$ cat src/rtl/vga_sync_decoder.sv
// VGA sync decoder: recovers pixel coordinates from hsync/vsync/blank and tracks timing lock.
// Optional per-frame colour checksum is built when VGA_DEC_FRAME_SUM_EN is defined.
module vga_sync_decoder #(
    parameter int unsigned H_ACTIVE    = 640,
    parameter int unsigned V_ACTIVE    = 480,
    parameter int unsigned H_TOTAL     = 800,
    parameter int unsigned LOCK_FRAMES = 2
) (
    input  logic        clock,
    input  logic        reset,
    input  logic        hsync_n,
    input  logic        vsync_n,
    input  logic        blank_n,
    input  logic [7:0]  color_in,
    output logic        pixel_valid,
    output logic [9:0]  pixel_x,
    output logic [9:0]  pixel_y,
    output logic [7:0]  pixel_color,
    output logic        frame_start,
    output logic        locked,
    output logic        sync_error,
    output logic [10:0] line_period,
    output logic [15:0] frame_sum,
    output logic        frame_sum_valid
);

    typedef enum logic [1:0] {SEARCH, TRACK, LOCKED} state_t;

    state_t      state, state_nxt;
    logic        hsync_s1, vsync_s1, blank_s1, hsync_s2, vsync_s2;
    logic [7:0]  color_s1;
    logic        h_fall, v_fall;
    logic [9:0]  x_cnt, y_cnt, x_eff, x_nxt, y_line, y_eff;
    logic [10:0] p_cnt;
    logic [3:0]  good_cnt, good_nxt;
    logic        frame_bad, frame_bad_nxt;
    logic        line_bad, frame_is_bad, err_nxt;

    always_ff @(posedge clock or posedge reset) begin
        if (reset) begin
            hsync_s1 <= 1'b1;
            vsync_s1 <= 1'b1;
            hsync_s2 <= 1'b1;
            vsync_s2 <= 1'b1;
            blank_s1 <= 1'b0;
            color_s1 <= '0;
        end else begin
            hsync_s1 <= hsync_n;
            vsync_s1 <= vsync_n;
            hsync_s2 <= hsync_s1;
            vsync_s2 <= vsync_s1;
            blank_s1 <= blank_n;
            color_s1 <= color_in;
        end
    end

    assign h_fall = hsync_s2 & ~hsync_s1;
    assign v_fall = vsync_s2 & ~vsync_s1;

    // The line closed by an hsync edge is accounted before a coincident vsync edge clears y.
    always_comb begin
        x_eff        = h_fall ? '0 : x_cnt;
        x_nxt        = (blank_s1 && (x_eff != '1)) ? x_eff + 10'd1 : x_eff;
        y_line       = (h_fall && (x_cnt != '0) && (y_cnt != '1)) ? y_cnt + 10'd1 : y_cnt;
        y_eff        = v_fall ? '0 : y_line;
        line_bad     = h_fall && (((x_cnt != '0) && (x_cnt != 10'(H_ACTIVE))) ||
                                  (p_cnt != 11'(H_TOTAL)));
        frame_is_bad = frame_bad | line_bad | (y_line != 10'(V_ACTIVE));
    end

    always_comb begin
        state_nxt     = state;
        good_nxt      = good_cnt;
        frame_bad_nxt = frame_bad | line_bad;
        err_nxt       = 1'b0;

        if (state == LOCKED && line_bad) begin
            state_nxt = SEARCH;
            err_nxt   = 1'b1;
        end

        // Frame close is applied on top of the line-close result.
        if (v_fall) begin
            frame_bad_nxt = 1'b0;
            case (state_nxt)
                SEARCH: begin
                    state_nxt = TRACK;
                    good_nxt  = '0;
                end
                TRACK: begin
                    if (frame_is_bad) begin
                        good_nxt = '0;
                    end else begin
                        good_nxt = good_cnt + 4'd1;
                        if (good_cnt + 4'd1 >= 4'(LOCK_FRAMES)) begin
                            state_nxt = LOCKED;
                        end
                    end
                end
                LOCKED: begin
                    if (frame_is_bad) begin
                        state_nxt = SEARCH;
                        err_nxt   = 1'b1;
                    end
                end
                default: state_nxt = SEARCH;
            endcase
        end
    end

    always_ff @(posedge clock or posedge reset) begin
        if (reset) begin
            state       <= SEARCH;
            good_cnt    <= '0;
            frame_bad   <= 1'b0;
            x_cnt       <= '0;
            y_cnt       <= '0;
            p_cnt       <= '0;
            pixel_valid <= 1'b0;
            pixel_x     <= '0;
            pixel_y     <= '0;
            pixel_color <= '0;
            frame_start <= 1'b0;
            sync_error  <= 1'b0;
            locked      <= 1'b0;
            line_period <= '0;
        end else begin
            state       <= state_nxt;
            good_cnt    <= good_nxt;
            frame_bad   <= frame_bad_nxt;
            x_cnt       <= x_nxt;
            y_cnt       <= y_eff;
            if (h_fall) begin
                p_cnt       <= 11'd1;
                line_period <= p_cnt;
            end else if (p_cnt != '1) begin
                p_cnt <= p_cnt + 11'd1;
            end
            pixel_valid <= blank_s1;
            pixel_x     <= x_eff;
            pixel_y     <= y_eff;
            pixel_color <= color_s1;
            frame_start <= v_fall;
            sync_error  <= err_nxt;
            locked      <= (state_nxt == LOCKED);
        end
    end

`ifdef VGA_DEC_FRAME_SUM_EN
    logic [15:0] sum_acc;
    logic        seen_vfall;

    always_ff @(posedge clock or posedge reset) begin
        if (reset) begin
            sum_acc         <= '0;
            seen_vfall      <= 1'b0;
            frame_sum       <= '0;
            frame_sum_valid <= 1'b0;
        end else begin
            frame_sum_valid <= v_fall & seen_vfall;
            if (v_fall) begin
                seen_vfall <= 1'b1;
                if (seen_vfall) begin
                    frame_sum <= sum_acc;
                end
                sum_acc <= blank_s1 ? 16'(color_s1) : '0;
            end else if (blank_s1) begin
                sum_acc <= sum_acc + 16'(color_s1);
            end
        end
    end
`else
    assign frame_sum       = '0;
    assign frame_sum_valid = 1'b0;
`endif

endmodule

$ cat config.mk
export PLATFORM = ihp-sg13g2
export DESIGN_NAME = vga_sync_decoder
export DESIGN_NICKNAME = d
export VERILOG_FILES = /design/src/rtl/vga_sync_decoder.sv
export SDC_FILE = /design/constraint.sdc
export NUM_CORES = 1
export LEC_CHECK = 0
export BUFFER_PORTS_ARGS = -buffer_cell sg13g2_buf_2
export CAP_MARGIN = 5
export CORE_UTILIZATION = 45
export DETAILED_ROUTE_END_ITERATION = 8
export GPL_TIMING_DRIVEN = 0
export PLACE_DENSITY = 0.69
export SETUP_SLACK_MARGIN = 0.1
export SLEW_MARGIN = 40
export SYNTH_ARGS = -nofsm -noshare
export SYNTH_HDL_FRONTEND = slang
export SYNTH_SLANG_ARGS = --single-unit
$ cat constraint.sdc
create_clock -name clock -period 2.8 [get_ports clock]
set_input_delay 0.14 -clock clock [delete_from_list [all_inputs] [get_ports clock]]
set_output_delay 0.14 -clock clock [all_outputs]
set_load 0.02 [all_outputs]
==> summary.txt, run 1 <==
Drt
  • Antenna Nets Post-Route: 0
  • DR pass1 iterations: 4
  • Vias: 2489
  • WL Metal3: 4770 um
  • WL Metal4: 141 um
  • Vias per cell: 5.49
  • Detailed-route wire length: 10700 um
  • DRC: 0
  • WL per Instance: roughly 24 um
  • Drt first-iter violations: 134
  • Routed Metal2 length: 5740 um

Global route
  • Vias in the first global route: 2582
  • First-pass GRT wire length: 16700 um
  • GRT Resource Usage Total: 6.24%
  • Largest net degree at the start of global routing: 17
  • Initial antenna violation count: 0
  • Total gr overflow: 0

Clock tree
  • CTS tree: built
  • CTS Buf Count: 17
  • Clock transition at the registers of the reported paths: 0.03 ns
  • CTS H-tree depth: 4
  • Clock sinks: 84
  • Root buffer cell: buf_4
  • Worst-skew pair later-pin latency: around 0.34 ns
  • CTS Buffer Depth: 2

Power and ir drop
  • Max IR drop VDD: 9.35 mV
  • Power Density: about 360 mW/mm2
  • Final total power: 2.80 mW
  • LEAKAGE: roughly 430 nW

Timing
  • Tcrit/Tclk final: 62.3%
  • Unrepaired setup endpoints after global routing: false
  • Final setup violation count: 0
  • Max-fanout violation count: 1
  • Final setup margin: 1.06 ns
  • Slew headroom: 83.4%
  • Crit path time final: 1.74 ns
  • Slew @ Worst Pin: between 0.4 and 0.5 ns
  • Fmax: ~0.57 GHz
  • Slew Viols, Final: 0
  • WHS: ~0.19 ns
  • Final TNS setup: 0 ns
  • Hold Fails Final Rpt: 0
  • Final Skew: between 0.005 and 0.006 ns

Die
  • IO Pins: 73
  • Effective utilization at floorplan: between 40% and 50%
  • Row Count: 31
  • Tap Count: 0
  • Die Width: 155 um
  • Die area: ~0.024 mm2
  • Core Area: 0.0139 mm2
  • Die Ht: 155 um

Worst setup path
  • CP Max Fanout: 7
  • Cells on worst reg2reg path: 7
  • Critical path class: flop to flop
  • CP peak stage delay: approximately 0.30 ns
  • Stages on the worst setup path: 7
  • Crit path buf inv count: 0
  • Critical path endpoint category: flop
  • Crit path arrival time: 1.94 ns
  • Critical Path RT: 3.00 ns
  • CP startpoint kind: flop
  • CP Cell Sequence: nor4_2, nand3_1, nand4_1, mux2_1, nor3_1, nand2b_1, o21ai_1
  • Slowest stage cell, crit path: nand3_1
  • Top delay family on crit path: simple AND/OR/NAND/NOR gates

Status
  • Failing checks: max-fanout violations
  • Outcome: finished, violations left

Placement
  • Post-DP HPWL: 7920 um
  • Routability cong.: 0.500
  • Pre-CTS setup slack: 1.07 ns
  • Placed inst area: approximately 0.007 mm2
  • # port buffers: 55
  • Inst Count DP: 413

Min path
  • Worst hold path class: flop to flop
  • WHS Path Cells: 0

Run
  • Max Cap Viol: 0

Synth
  • Seq cells post-synth: 84
  • Distinct cells, synth: 30
  • Yosys top cell by area: dfrbpq_1
  • Most frequent cell after synthesis: dfrbpq_1
  • Mapped Cells: approximately 320
  • Share of the synthesized area in the top cell type: 64.0%
  • Synth top area cells: dfrbpq_1 (64%), nor2_1 (3.9%), mux2_1 (3.9%)
  • Yosys Warn Count: 1
  • Mapped cell area: 0.00643 mm2
  • Syn_area_per_cell: about 20 um2
  • Sequential fraction of the synthesis area: 64.0%
  • Top post-synthesis cells by count: dfrbpq_1 (84), nor2_1 (35), nand2_1 (25)
  • Main flop type after synthesis: dfrbpq_1

Layout
  • Post-route insts no fill: roughly 450
  • Final Cell Area: 0.00783 mm2
  • Final core occ: between 50% and 60%
  • Nets: 456
  • Share of layout cells above drive strength 1: 17.7%
  • N_diodes: 0
  • Layout area overhead: 21.7%
[kinds of logic after synthesis]
kind of cell	count (synthesis)	share of synthesized area, %
other	1	0.113
and+or+nand+nor	133	19.0
AOI/OAI and AO/OA	24	3.53
xor gates and xnor gates	22	4.96
DFF	84	64.0
muxes	14	3.95
buffers and inverters	44	4.48
[placed cells by master (no fill, tap or decap), types with 3 or more instances in the layout]
cell | netlist | final
dfrbpq_1 | 84 | 84
buf_2 | 0 | 55
buf_1 | 22 | 42
nor2_1 | 35 | 35
inv_1 | 21 | 33
nand2_1 | 25 | 25
tielo | 1 | 17
buf_8 | 0 | 16
mux2_1 | 14 | 14
xnor2_1 | 13 | 13
o21ai_1 | 11 | 11
nor3_1 | 11 | 11
a21oi_1 | 11 | 11
dlygate4sd3_1 | 0 | 11
nand3_1 | 10 | 10
xor2_1 | 9 | 9
and2_1 | 8 | 8
nor2b_1 | 8 | 8
nand2b_1 | 7 | 7
nand4_1 | 5 | 5
nor4_1 | 4 | 4
and4_1 | 3 | 3
nor4_2 | 3 | 3
nand3b_1 | 3 | 3
[state kept, by name, indices dropped and copies added (netlist names), 2 cells and up]
signal       flops
line_period     11
p_cnt           11
pixel_x         10
x_cnt           10
y_cnt           10
color_s1         8
pixel_color      8
good_cnt         4
state            2
[final cells by class]
class / count / area, um2
clock buffers: 17 / 392
fillers: 735 / 6120
repair buffers: 86 / 824
multi-input cells: 193 / 2020
tie cells: 17 / 123
flip-flops and latches: 84 / 4120
plain buffers: 23 / 174
clock inverters: 12 / 65.3
inverters: 21 / 114
[timing repair]
action,4_1_cts,5_1_grt
hold buffers,11,0
endpoints found under the hold margin,11,0
endpoints found under the setup margin,0,0
setup buffers,0,0
gates resized for setup,0,0
[final timing paths]
| path | startpoint | to | slack, ns |
|---|---|---|---|
| max in group asynchronous | reset | pixel_color[7]$_DFF_PP0_ | 2.09 |
| setup / recovery | x_cnt[3]$_DFF_PP0_ | good_cnt[0]$_DFFE_PP0P_ | 1.06 |
| setup reg to reg | x_cnt[3]$_DFF_PP0_ | good_cnt[0]$_DFFE_PP0P_ | 1.06 |
| hold reg to reg | color_s1[6]$_DFF_PP0_ | pixel_color[6]$_DFF_PP0_ | 0.19 |
| min in group asynchronous | reset | p_cnt[3]$_DFFE_PP0P_ | 0.21 |
| hold / removal | color_s1[6]$_DFF_PP0_ | pixel_color[6]$_DFF_PP0_ | 0.19 |
[per-layer routing]
layer / global-route usage (%) / share of wire, %
Metal3: 9.83 / 45
Metal2: 15.8 / 54
Metal5: 0 / 0
Metal4: 0.0192 / 1.3
[power breakdown]
group | internal, mW | switching, mW
Combinational | 0.106 | 0.135
Sequential | 1.75 | 0.0560
Clock | 0.443 | 0.311
No activity file was read; power rests on OpenSTA's default activity.
==> run 2, diff against run 1 <==
Settings changed: PLACE_DENSITY 0.69 to 0.71.
Clock period 2.8 ns to 1.5 ns, I/O delays scaled along.
==> run 2 against run 1 <==
  * The flow finishes with violations (max-fanout violations, negative setup slack)
  * Register-to-register slack worse by 1.1 ns
  * First-iteration DRC count up 11%
  * Global-route usage is 0.18 points higher
  * Die area did not move
  * Final cell count rose by 7.1%
  * Power is 91% higher
  * Core utilization increased by 2.8 points
  * Sequential power is 87% higher
  * Critical path depth rose by 1
  * Largest power group unchanged
  * Highest routed layer is now Metal5
==> summary.txt, run 2 (same netlist as run 1, synthesis figures left out) <==
Drt
  • Drt first-iter violations: 149 (+11%)
  • WL per Instance: 22.5 um (-4.1%)
  • WL Metal4: 122 um (-13%)
  • Routed Metal2 length: 6090 um (+6.1%)
  • DRC: 0 (unchanged)
  • Vias: 2593 (+4.2%)
  • DR pass1 iterations: 4 (unchanged)
  • WL Metal3: 4710 um (-1.3%)
  • Antenna Nets Post-Route: 0 (unchanged)
  • Detailed-route wire length: 10900 um (+2.6%)
  • Vias per cell: 5.35 (-2.7%)

Die
  • Die Ht: 155 um (unchanged)
  • Effective utilization at floorplan: 46.1% (unchanged)
  • IO Pins: 73 (unchanged)
  • Row Count: 31 (unchanged)
  • Die area: 0.0239 mm2 (unchanged)
  • Die Width: 155 um (unchanged)
  • Core Area: 0.0139 mm2 (unchanged)
  • Tap Count: 0 (unchanged)

Layout
  • Filler Cell Count: 726 (-1.2%)
  • Top Registers: line_period x11, p_cnt x11
  • Final Cell Area: 0.00822 mm2 (+5.0%)
  • Share of layout cells above drive strength 1: 24.3% (+6.7 points)
  • Commonest cells after routing, fill and taps aside: dfrbpq_1 (72), buf_1 (64), buf_2 (62)
  • N_diodes: 0 (unchanged)
  • Commonest non-fill, non-tap cell in the layout: dfrbpq_1
  • Layout area overhead: 27.7%
  • Nets: 485 (+6.4%)

Timing
  • Final setup margin: -0.00699 ns (-1.06 ns)
  • Final Skew: 0.00294 ns (-0.00235 ns)
  • Slew headroom: 89.3% (+5.9 points)
  • Max-fanout violation count: 1 (unchanged)
  • Fmax: 0.664 GHz (+16%)
  • Final TNS setup: -0.00699 ns (-0.00699 ns)
  • Hold Fails Final Rpt: 0 (unchanged)
  • Slew @ Worst Pin: 0.267 ns (-0.148 ns)
  • Crit path time final: 1.51 ns (-0.236 ns)
  • Slew Viols, Final: 0 (unchanged)
  • Unrepaired setup endpoints after global routing: true
  • Final setup violation count: 1 (+1)
  • Tcrit/Tclk final: 100% (+38 points)

Global route
  • First-pass GRT wire length: 17400 um (+4.2%)
  • Initial antenna violation count: 0 (unchanged)
  • Vias in the first global route: 2726 (+5.6%)
  • GRT Resource Usage Total: 6.43% (+0.18 points)
  • Total gr overflow: 0 (unchanged)
  • Largest net degree at the start of global routing: 17 (unchanged)

Clock tree
  • Root buffer cell: buf_4
  • CTS Buf Count: 17 (unchanged)
  • Worst-skew pair later-pin latency: 0.33 ns (about the same)
  • CTS Buffer Depth: 2 (unchanged)
  • Clock sinks: 84 (unchanged)
  • Clock transition at the registers of the reported paths: 0.04 ns (about the same)
  • CTS H-tree depth: 4 (unchanged)
  • CTS tree: built

Placement
  • Post-DP HPWL: 7640 um (-3.6%)
  • Placed inst area: 0.00720 mm2 (+0.10%)
  • # port buffers: 55 (unchanged)
  • Routability cong.: 0.511 (+2.2%)

Worst setup path
  • CP startpoint kind: flop
  • Crit path arrival time: 1.72 ns (-0.22 ns)
  • Cells on worst reg2reg path: 8 (+1)
  • CP Max Fanout: 7 (unchanged)
  • Critical path endpoint category: flop
  • R2R Path Start: x_cnt[4]$_DFF_PP0_
  • Critical Path RT: 1.71 ns (-1.29 ns)
  • Worst setup path endpoint: locked$_DFF_PP0_
  • Worst Setup SP: x_cnt[4]$_DFF_PP0_
  • Flop-to-flop setup slack: -0.007 ns (-1.06 ns)
  • RR Endpoint: locked$_DFF_PP0_
  • Critical path class: flop to flop

Power and ir drop
  • Reg power frac: 63.2% (-1.3 points)
  • Final total power: 5.34 mW (+91%)
  • LEAKAGE: 409 nW (-4.7%)
  • Max IR drop VDD: 9.85 mV (+5.3%)
  • Combinational power share: 9.7% (+1.1 points)
  • NetSw: 979 uW (+95%)
  • Switching Fraction: 18.3% (+0.41 points)
  • Clock share of power: 27.1% (+0.2 points)
  • P_int: 4.36 mW (+90%)
  • Power Density: 650 mW/mm2 (+82%)

Status
  • Failing checks: max-fanout violations, negative setup slack
  • Outcome: finished, violations left

Min path
  • Worst hold path class: input port to async pin

Run
  • Max Cap Viol: 0 (unchanged)
[run 2: cell count changes in the layout (fill, tap and decap cells not counted), sizes merged]
cell	delta
buf	+32
[run 2: repair_timing]
| action | 4_1_cts | 5_1_grt |
|---|---|---|
| setup endpoints to repair | 17 | 21 |
| setup buffers | 25 | 5 |
| pin swaps | 17 | 12 |
| hold buffers | 11 | 0 |
| gates resized for setup | 18 | 14 |
| hold endpoints to repair | 11 | 0 |
[run 2: worst max-delay path: stages (launching register included)]
cell and delay [ns]:
dfrbpq_2 0.19, nor4_2 0.18, buf_1 0.11, and4_1 0.19, o21ai_1 0.11, or4_1 0.24
buf_8 0.10, nor4_2 0.15, a21o_1 0.11
[run 2: power by group through the flow]
stage,combinational (mW),clock (mW),sequential [mW]
finish,0.516,1.45,3.38
global route,0.570,1.58,3.39
CTS,0.507,1.48,3.37
detailed placement,0.429,0,3.41
global placement,0.410,0,3.40
floorplan,0.225,0,3.45
[run 2: worst min-delay path by stage]
stage,slack (ns),start,depth (start not counted),to
after floorplan,0.11,blank_n,0,blank_s1$_DFF_PP0_
after global placement,0.17,blank_n,1,blank_s1$_DFF_PP0_
after global routing,0.12,reset,3,y_cnt[9]$_DFF_PP0_
after detailed placement,0.17,blank_n,1,blank_s1$_DFF_PP0_
after CTS,0.12,reset,3,y_cnt[9]$_DFF_PP0_
final,0.11,reset,3,y_cnt[9]$_DFF_PP0_
[run 2: metal layers]
metal	vias to the layer above	part of all wire (%)	global-route usage, %
Metal5	-	0.12	0
Metal4	2	1.1	0
Metal2	1137	56	16.4
Metal1	1420	-	-
Metal3	34	43	10.0
[run 2: final cells by class]
class / count / area, um2 / area share [%]
tie cells: 17 / 123 / 1.50
clock buffers: 20 / 414 / 5.03
multi-input cells: 193 / 2110 / 25.7
plain buffers: 23 / 187 / 2.27
flip-flops and latches: 84 / 4140 / 50.3
clock inverters: 12 / 65.3 / 0.795
inverters: 21 / 118 / 1.43
repair buffers: 115 / 1070 / 13.0
[run 2: through the flow]
step	hold WS, ns	cells	worst slack (ns)	util [%]
2_1_floorplan	0.107	338	0.0890	-
3_3_place_gp	0.167	393	-0.104	50.6
3_5_place_dp	0.166	412	-0.162	51.6
4_1_cts	0.121	480	0.0308	58.2
5_1_grt	0.118	485	-0.0964	58.9
6_report	0.112	485	-0.00699	58.9
==> run 3, diff against run 2 <==
Settings changed: CORE_MARGIN from default to 24, CORE_UTILIZATION 45 to 40, PLACE_DENSITY 0.71 to default.
Clock period 1.5 ns to 1.8 ns, I/O delays scaled along.
==> run 3 against run 2 <==
  * Routed wire length is 0.69% higher
  * Critical endpoint is now state[1]$_DFF_PP0_
  * Clock power is 19% lower
  * Sequential cell count stayed put
  * Final area is 4.2% lower
  * Core utilization is 7.5 points lower
  * Hold slack better by 0.081 ns
  * Register-to-register slack better by 0.24 ns
  * Setup slack better by 0.24 ns
  * The run ends with max-fanout violations unresolved
==> summary.txt, run 3 (same netlist as run 1, synthesis figures left out) <==
Global route
  • Total gr overflow: 0 (unchanged)
  • Largest net degree at the start of global routing: 17 (unchanged)
  • Initial antenna violation count: 0 (unchanged)
  • First-pass GRT wire length: 17300 um (-0.75%)
  • Vias in the first global route: 2648 (-2.9%)
  • GRT Resource Usage Total: 4.99% (-1.4 points)

Worst setup path
  • Crit path arrival time: 1.78 ns (+0.06 ns)
  • CP peak stage delay: 0.25 ns (about the same)
  • Cells on worst reg2reg path: 8 (unchanged)
  • Flop-to-flop setup slack: 0.23 ns (+0.24 ns)
  • Critical path class: flop to flop
  • CP Cell Sequence: nand4_1, nor3_1, and4_2, xnor2_1, or4_1, buf_4, nor4_2, or3_1
  • CP startpoint kind: flop
  • Crit path buf inv count: 1 (-1)
  • R2R Path Start: y_cnt[0]$_DFF_PP0_
  • Critical Path RT: 2.01 ns (+0.30 ns)
  • RR Endpoint: state[1]$_DFF_PP0_
  • Slowest stage cell, crit path: dfrbpq_1
  • Critical path endpoint category: flop
  • CP Max Fanout: 7 (unchanged)
  • Stages on the worst setup path: 8 (unchanged)
  • Worst Setup SP: y_cnt[0]$_DFF_PP0_
  • Worst setup path endpoint: state[1]$_DFF_PP0_
  • Top delay family on crit path: simple AND/OR/NAND/NOR gates

Die
  • Row Count: 32 (+3.2%)
  • IO Pins: 73 (unchanged)
  • Tap Count: 0 (unchanged)
  • Core Area: 0.0153 mm2 (+9.9%)
  • Die Width: 175 um (+13%)
  • Die Ht: 175 um (+13%)
  • Effective utilization at floorplan: 42.0% (-4.1 points)
  • Die area: 0.0306 mm2 (+28%)

Timing
  • Slew @ Worst Pin: 0.378 ns (+0.110 ns)
  • Hold Fails Final Rpt: 0 (unchanged)
  • Final setup margin: 0.235 ns (+0.242 ns)
  • Max-fanout violation count: 1 (unchanged)
  • Tcrit/Tclk final: 87.0% (-13 points)
  • Crit path time final: 1.57 ns (+0.0585 ns)
  • Fmax: 0.639 GHz (-3.7%)
  • Unrepaired setup endpoints after global routing: false
  • Slew Viols, Final: 0 (unchanged)
  • Final Skew: 0.00366 ns (+0.000722 ns)
  • WHS: 0.193 ns (+0.0812 ns)
  • Final setup violation count: 0 (-1)
  • Slew headroom: 84.9% (-4.4 points)
  • Final TNS setup: 0 ns (+0.00699 ns)

Clock tree
  • CTS Buffer Depth: 2 (unchanged)
  • CTS tree: built
  • Worst-skew pair later-pin latency: 0.33 ns (about the same)
  • CTS H-tree depth: 4 (unchanged)
  • Clock transition at the registers of the reported paths: 0.04 ns (about the same)
  • Root buffer cell: buf_4
  • CTS Buf Count: 17 (unchanged)
  • Clock sinks: 84 (unchanged)

Power and ir drop
  • Max IR drop VDD: 7.52 mV (-24%)
  • NetSw: 793 uW (-19%)
  • P_int: 3.59 mW (-18%)
  • Power Density: 556 mW/mm2 (-14%)
  • Combinational power share: 9.1% (-0.6 points)
  • Reg power frac: 64.1% (+0.9 points)
  • Switching Fraction: 18.1% (-0.23 points)
  • Final total power: 4.38 mW (-18%)
  • LEAKAGE: 505 nW (+23%)
  • Clock share of power: 26.9% (-0.2 points)

Placement
  • Pre-CTS setup slack: 0.0994 ns (+0.262 ns)
  • Placed inst area: 0.00719 mm2 (-0.18%)
  • Post-DP HPWL: 8320 um (+9.0%)
  • Inst Count DP: 412 (unchanged)
  • # port buffers: 55 (unchanged)
  • Routability cong.: 0.549 (+7.3%)

Drt
  • Antenna Nets Post-Route: 0 (unchanged)
  • Vias per cell: 5.43 (+1.6%)
  • DR pass1 iterations: 4 (unchanged)
  • Vias: 2477 (-4.5%)
  • DRC: 0 (unchanged)
  • WL per Instance: 24.1 um (+7.1%)
  • Detailed-route wire length: 11000 um (+0.69%)
  • Drt first-iter violations: 101 (-32%)

Layout
  • Nets: 459 (-5.4%)
  • Post-route insts no fill: 456 (-6.0%)
  • Share of layout cells above drive strength 1: 18.4% (-5.9 points)
  • Final Cell Area: 0.00788 mm2 (-4.2%)
  • Layout area overhead: 22.4%
  • Top Registers: line_period x11, p_cnt x11
  • N_diodes: 0 (unchanged)
  • Commonest non-fill, non-tap cell in the layout: dfrbpq_1
  • Filler Cell Count: 877 (+21%)
  • Commonest cells after routing, fill and taps aside: dfrbpq_1 (84), buf_2 (55), buf_1 (44)
  • Final core occ: 51.4% (-7.5 points)

Status
  • Outcome: finished, violations left
  • Failing checks: max-fanout violations

Run
  • Max Cap Viol: 0 (unchanged)

Min path
  • Worst hold path class: flop to flop
run 3: worst register-to-register path, stage by stage, from the launching register on:
cell,delay (ns)
dfrbpq_1,0.25
nand4_1,0.19
nor3_1,0.12
and4_2,0.24
xnor2_1,0.09
or4_1,0.20
buf_4,0.09
nor4_2,0.15
or3_1,0.11
run 3: final cells by class:
class	count	area (um2)	area share, %
Clock inverter	12	65.3	0.829
Inverter	21	116	1.47
Sequential cell	84	4120	52.2
Clock buffer	17	392	4.98
Timing Repair Buffer	89	853	10.8
Multi-Input combinational cell	193	2040	25.9
Buffer	23	174	2.21
Tie cell	17	123	1.57
run 3: what timing repair did:
action,in CTS,in global routing
setup buffers,2,2
setup endpoints to repair,1,9
hold buffers,11,0
resized for setup,0,2
gates cloned,0,0
hold endpoints to repair,11,0
pin swaps,1,4
run 3: power groups by stage:
stage	Clock [mW]	Sequential, mW	Combinational (mW)
final	1.18	2.81	0.397
after global routing	1.28	2.82	0.445
after CTS	1.21	2.81	0.400
after detailed placement	0	2.83	0.367
after global placement	0	2.83	0.347
after floorplan	0	2.87	0.189
run 3: worst min-delay path by stage:
| stage | cells past startpoint | slack [ns] | endpoint | startpoint |
|---|---|---|---|---|
| 2_1_floorplan | 0 | 0.12 | blank_s1$_DFF_PP0_ | blank_n |
| 3_3_place_gp | 1 | 0.18 | blank_s1$_DFF_PP0_ | blank_n |
| 3_5_place_dp | 1 | 0.18 | blank_s1$_DFF_PP0_ | blank_n |
| 4_1_cts | 0 | 0.19 | pixel_color[3]$_DFF_PP0_ | color_s1[3]$_DFF_PP0_ |
| 5_1_grt | 2 | 0.19 | color_s1[6]$_DFF_PP0_ | color_in[6] |
| 6_report | 0 | 0.19 | pixel_color[4]$_DFF_PP0_ | color_s1[4]$_DFF_PP0_ |
run 3: metal layers:
layer   vias to the layer above  global-route usage (%)  part of all wire [%]  wire length, um
Metal4                        0                       0                  0.60               66
Metal1                     1366                       -                     -                -
Metal2                     1094                    12.2                    52             5700
Metal5                        -                       0                     0                0
Metal3                       17                    8.14                    48             5250
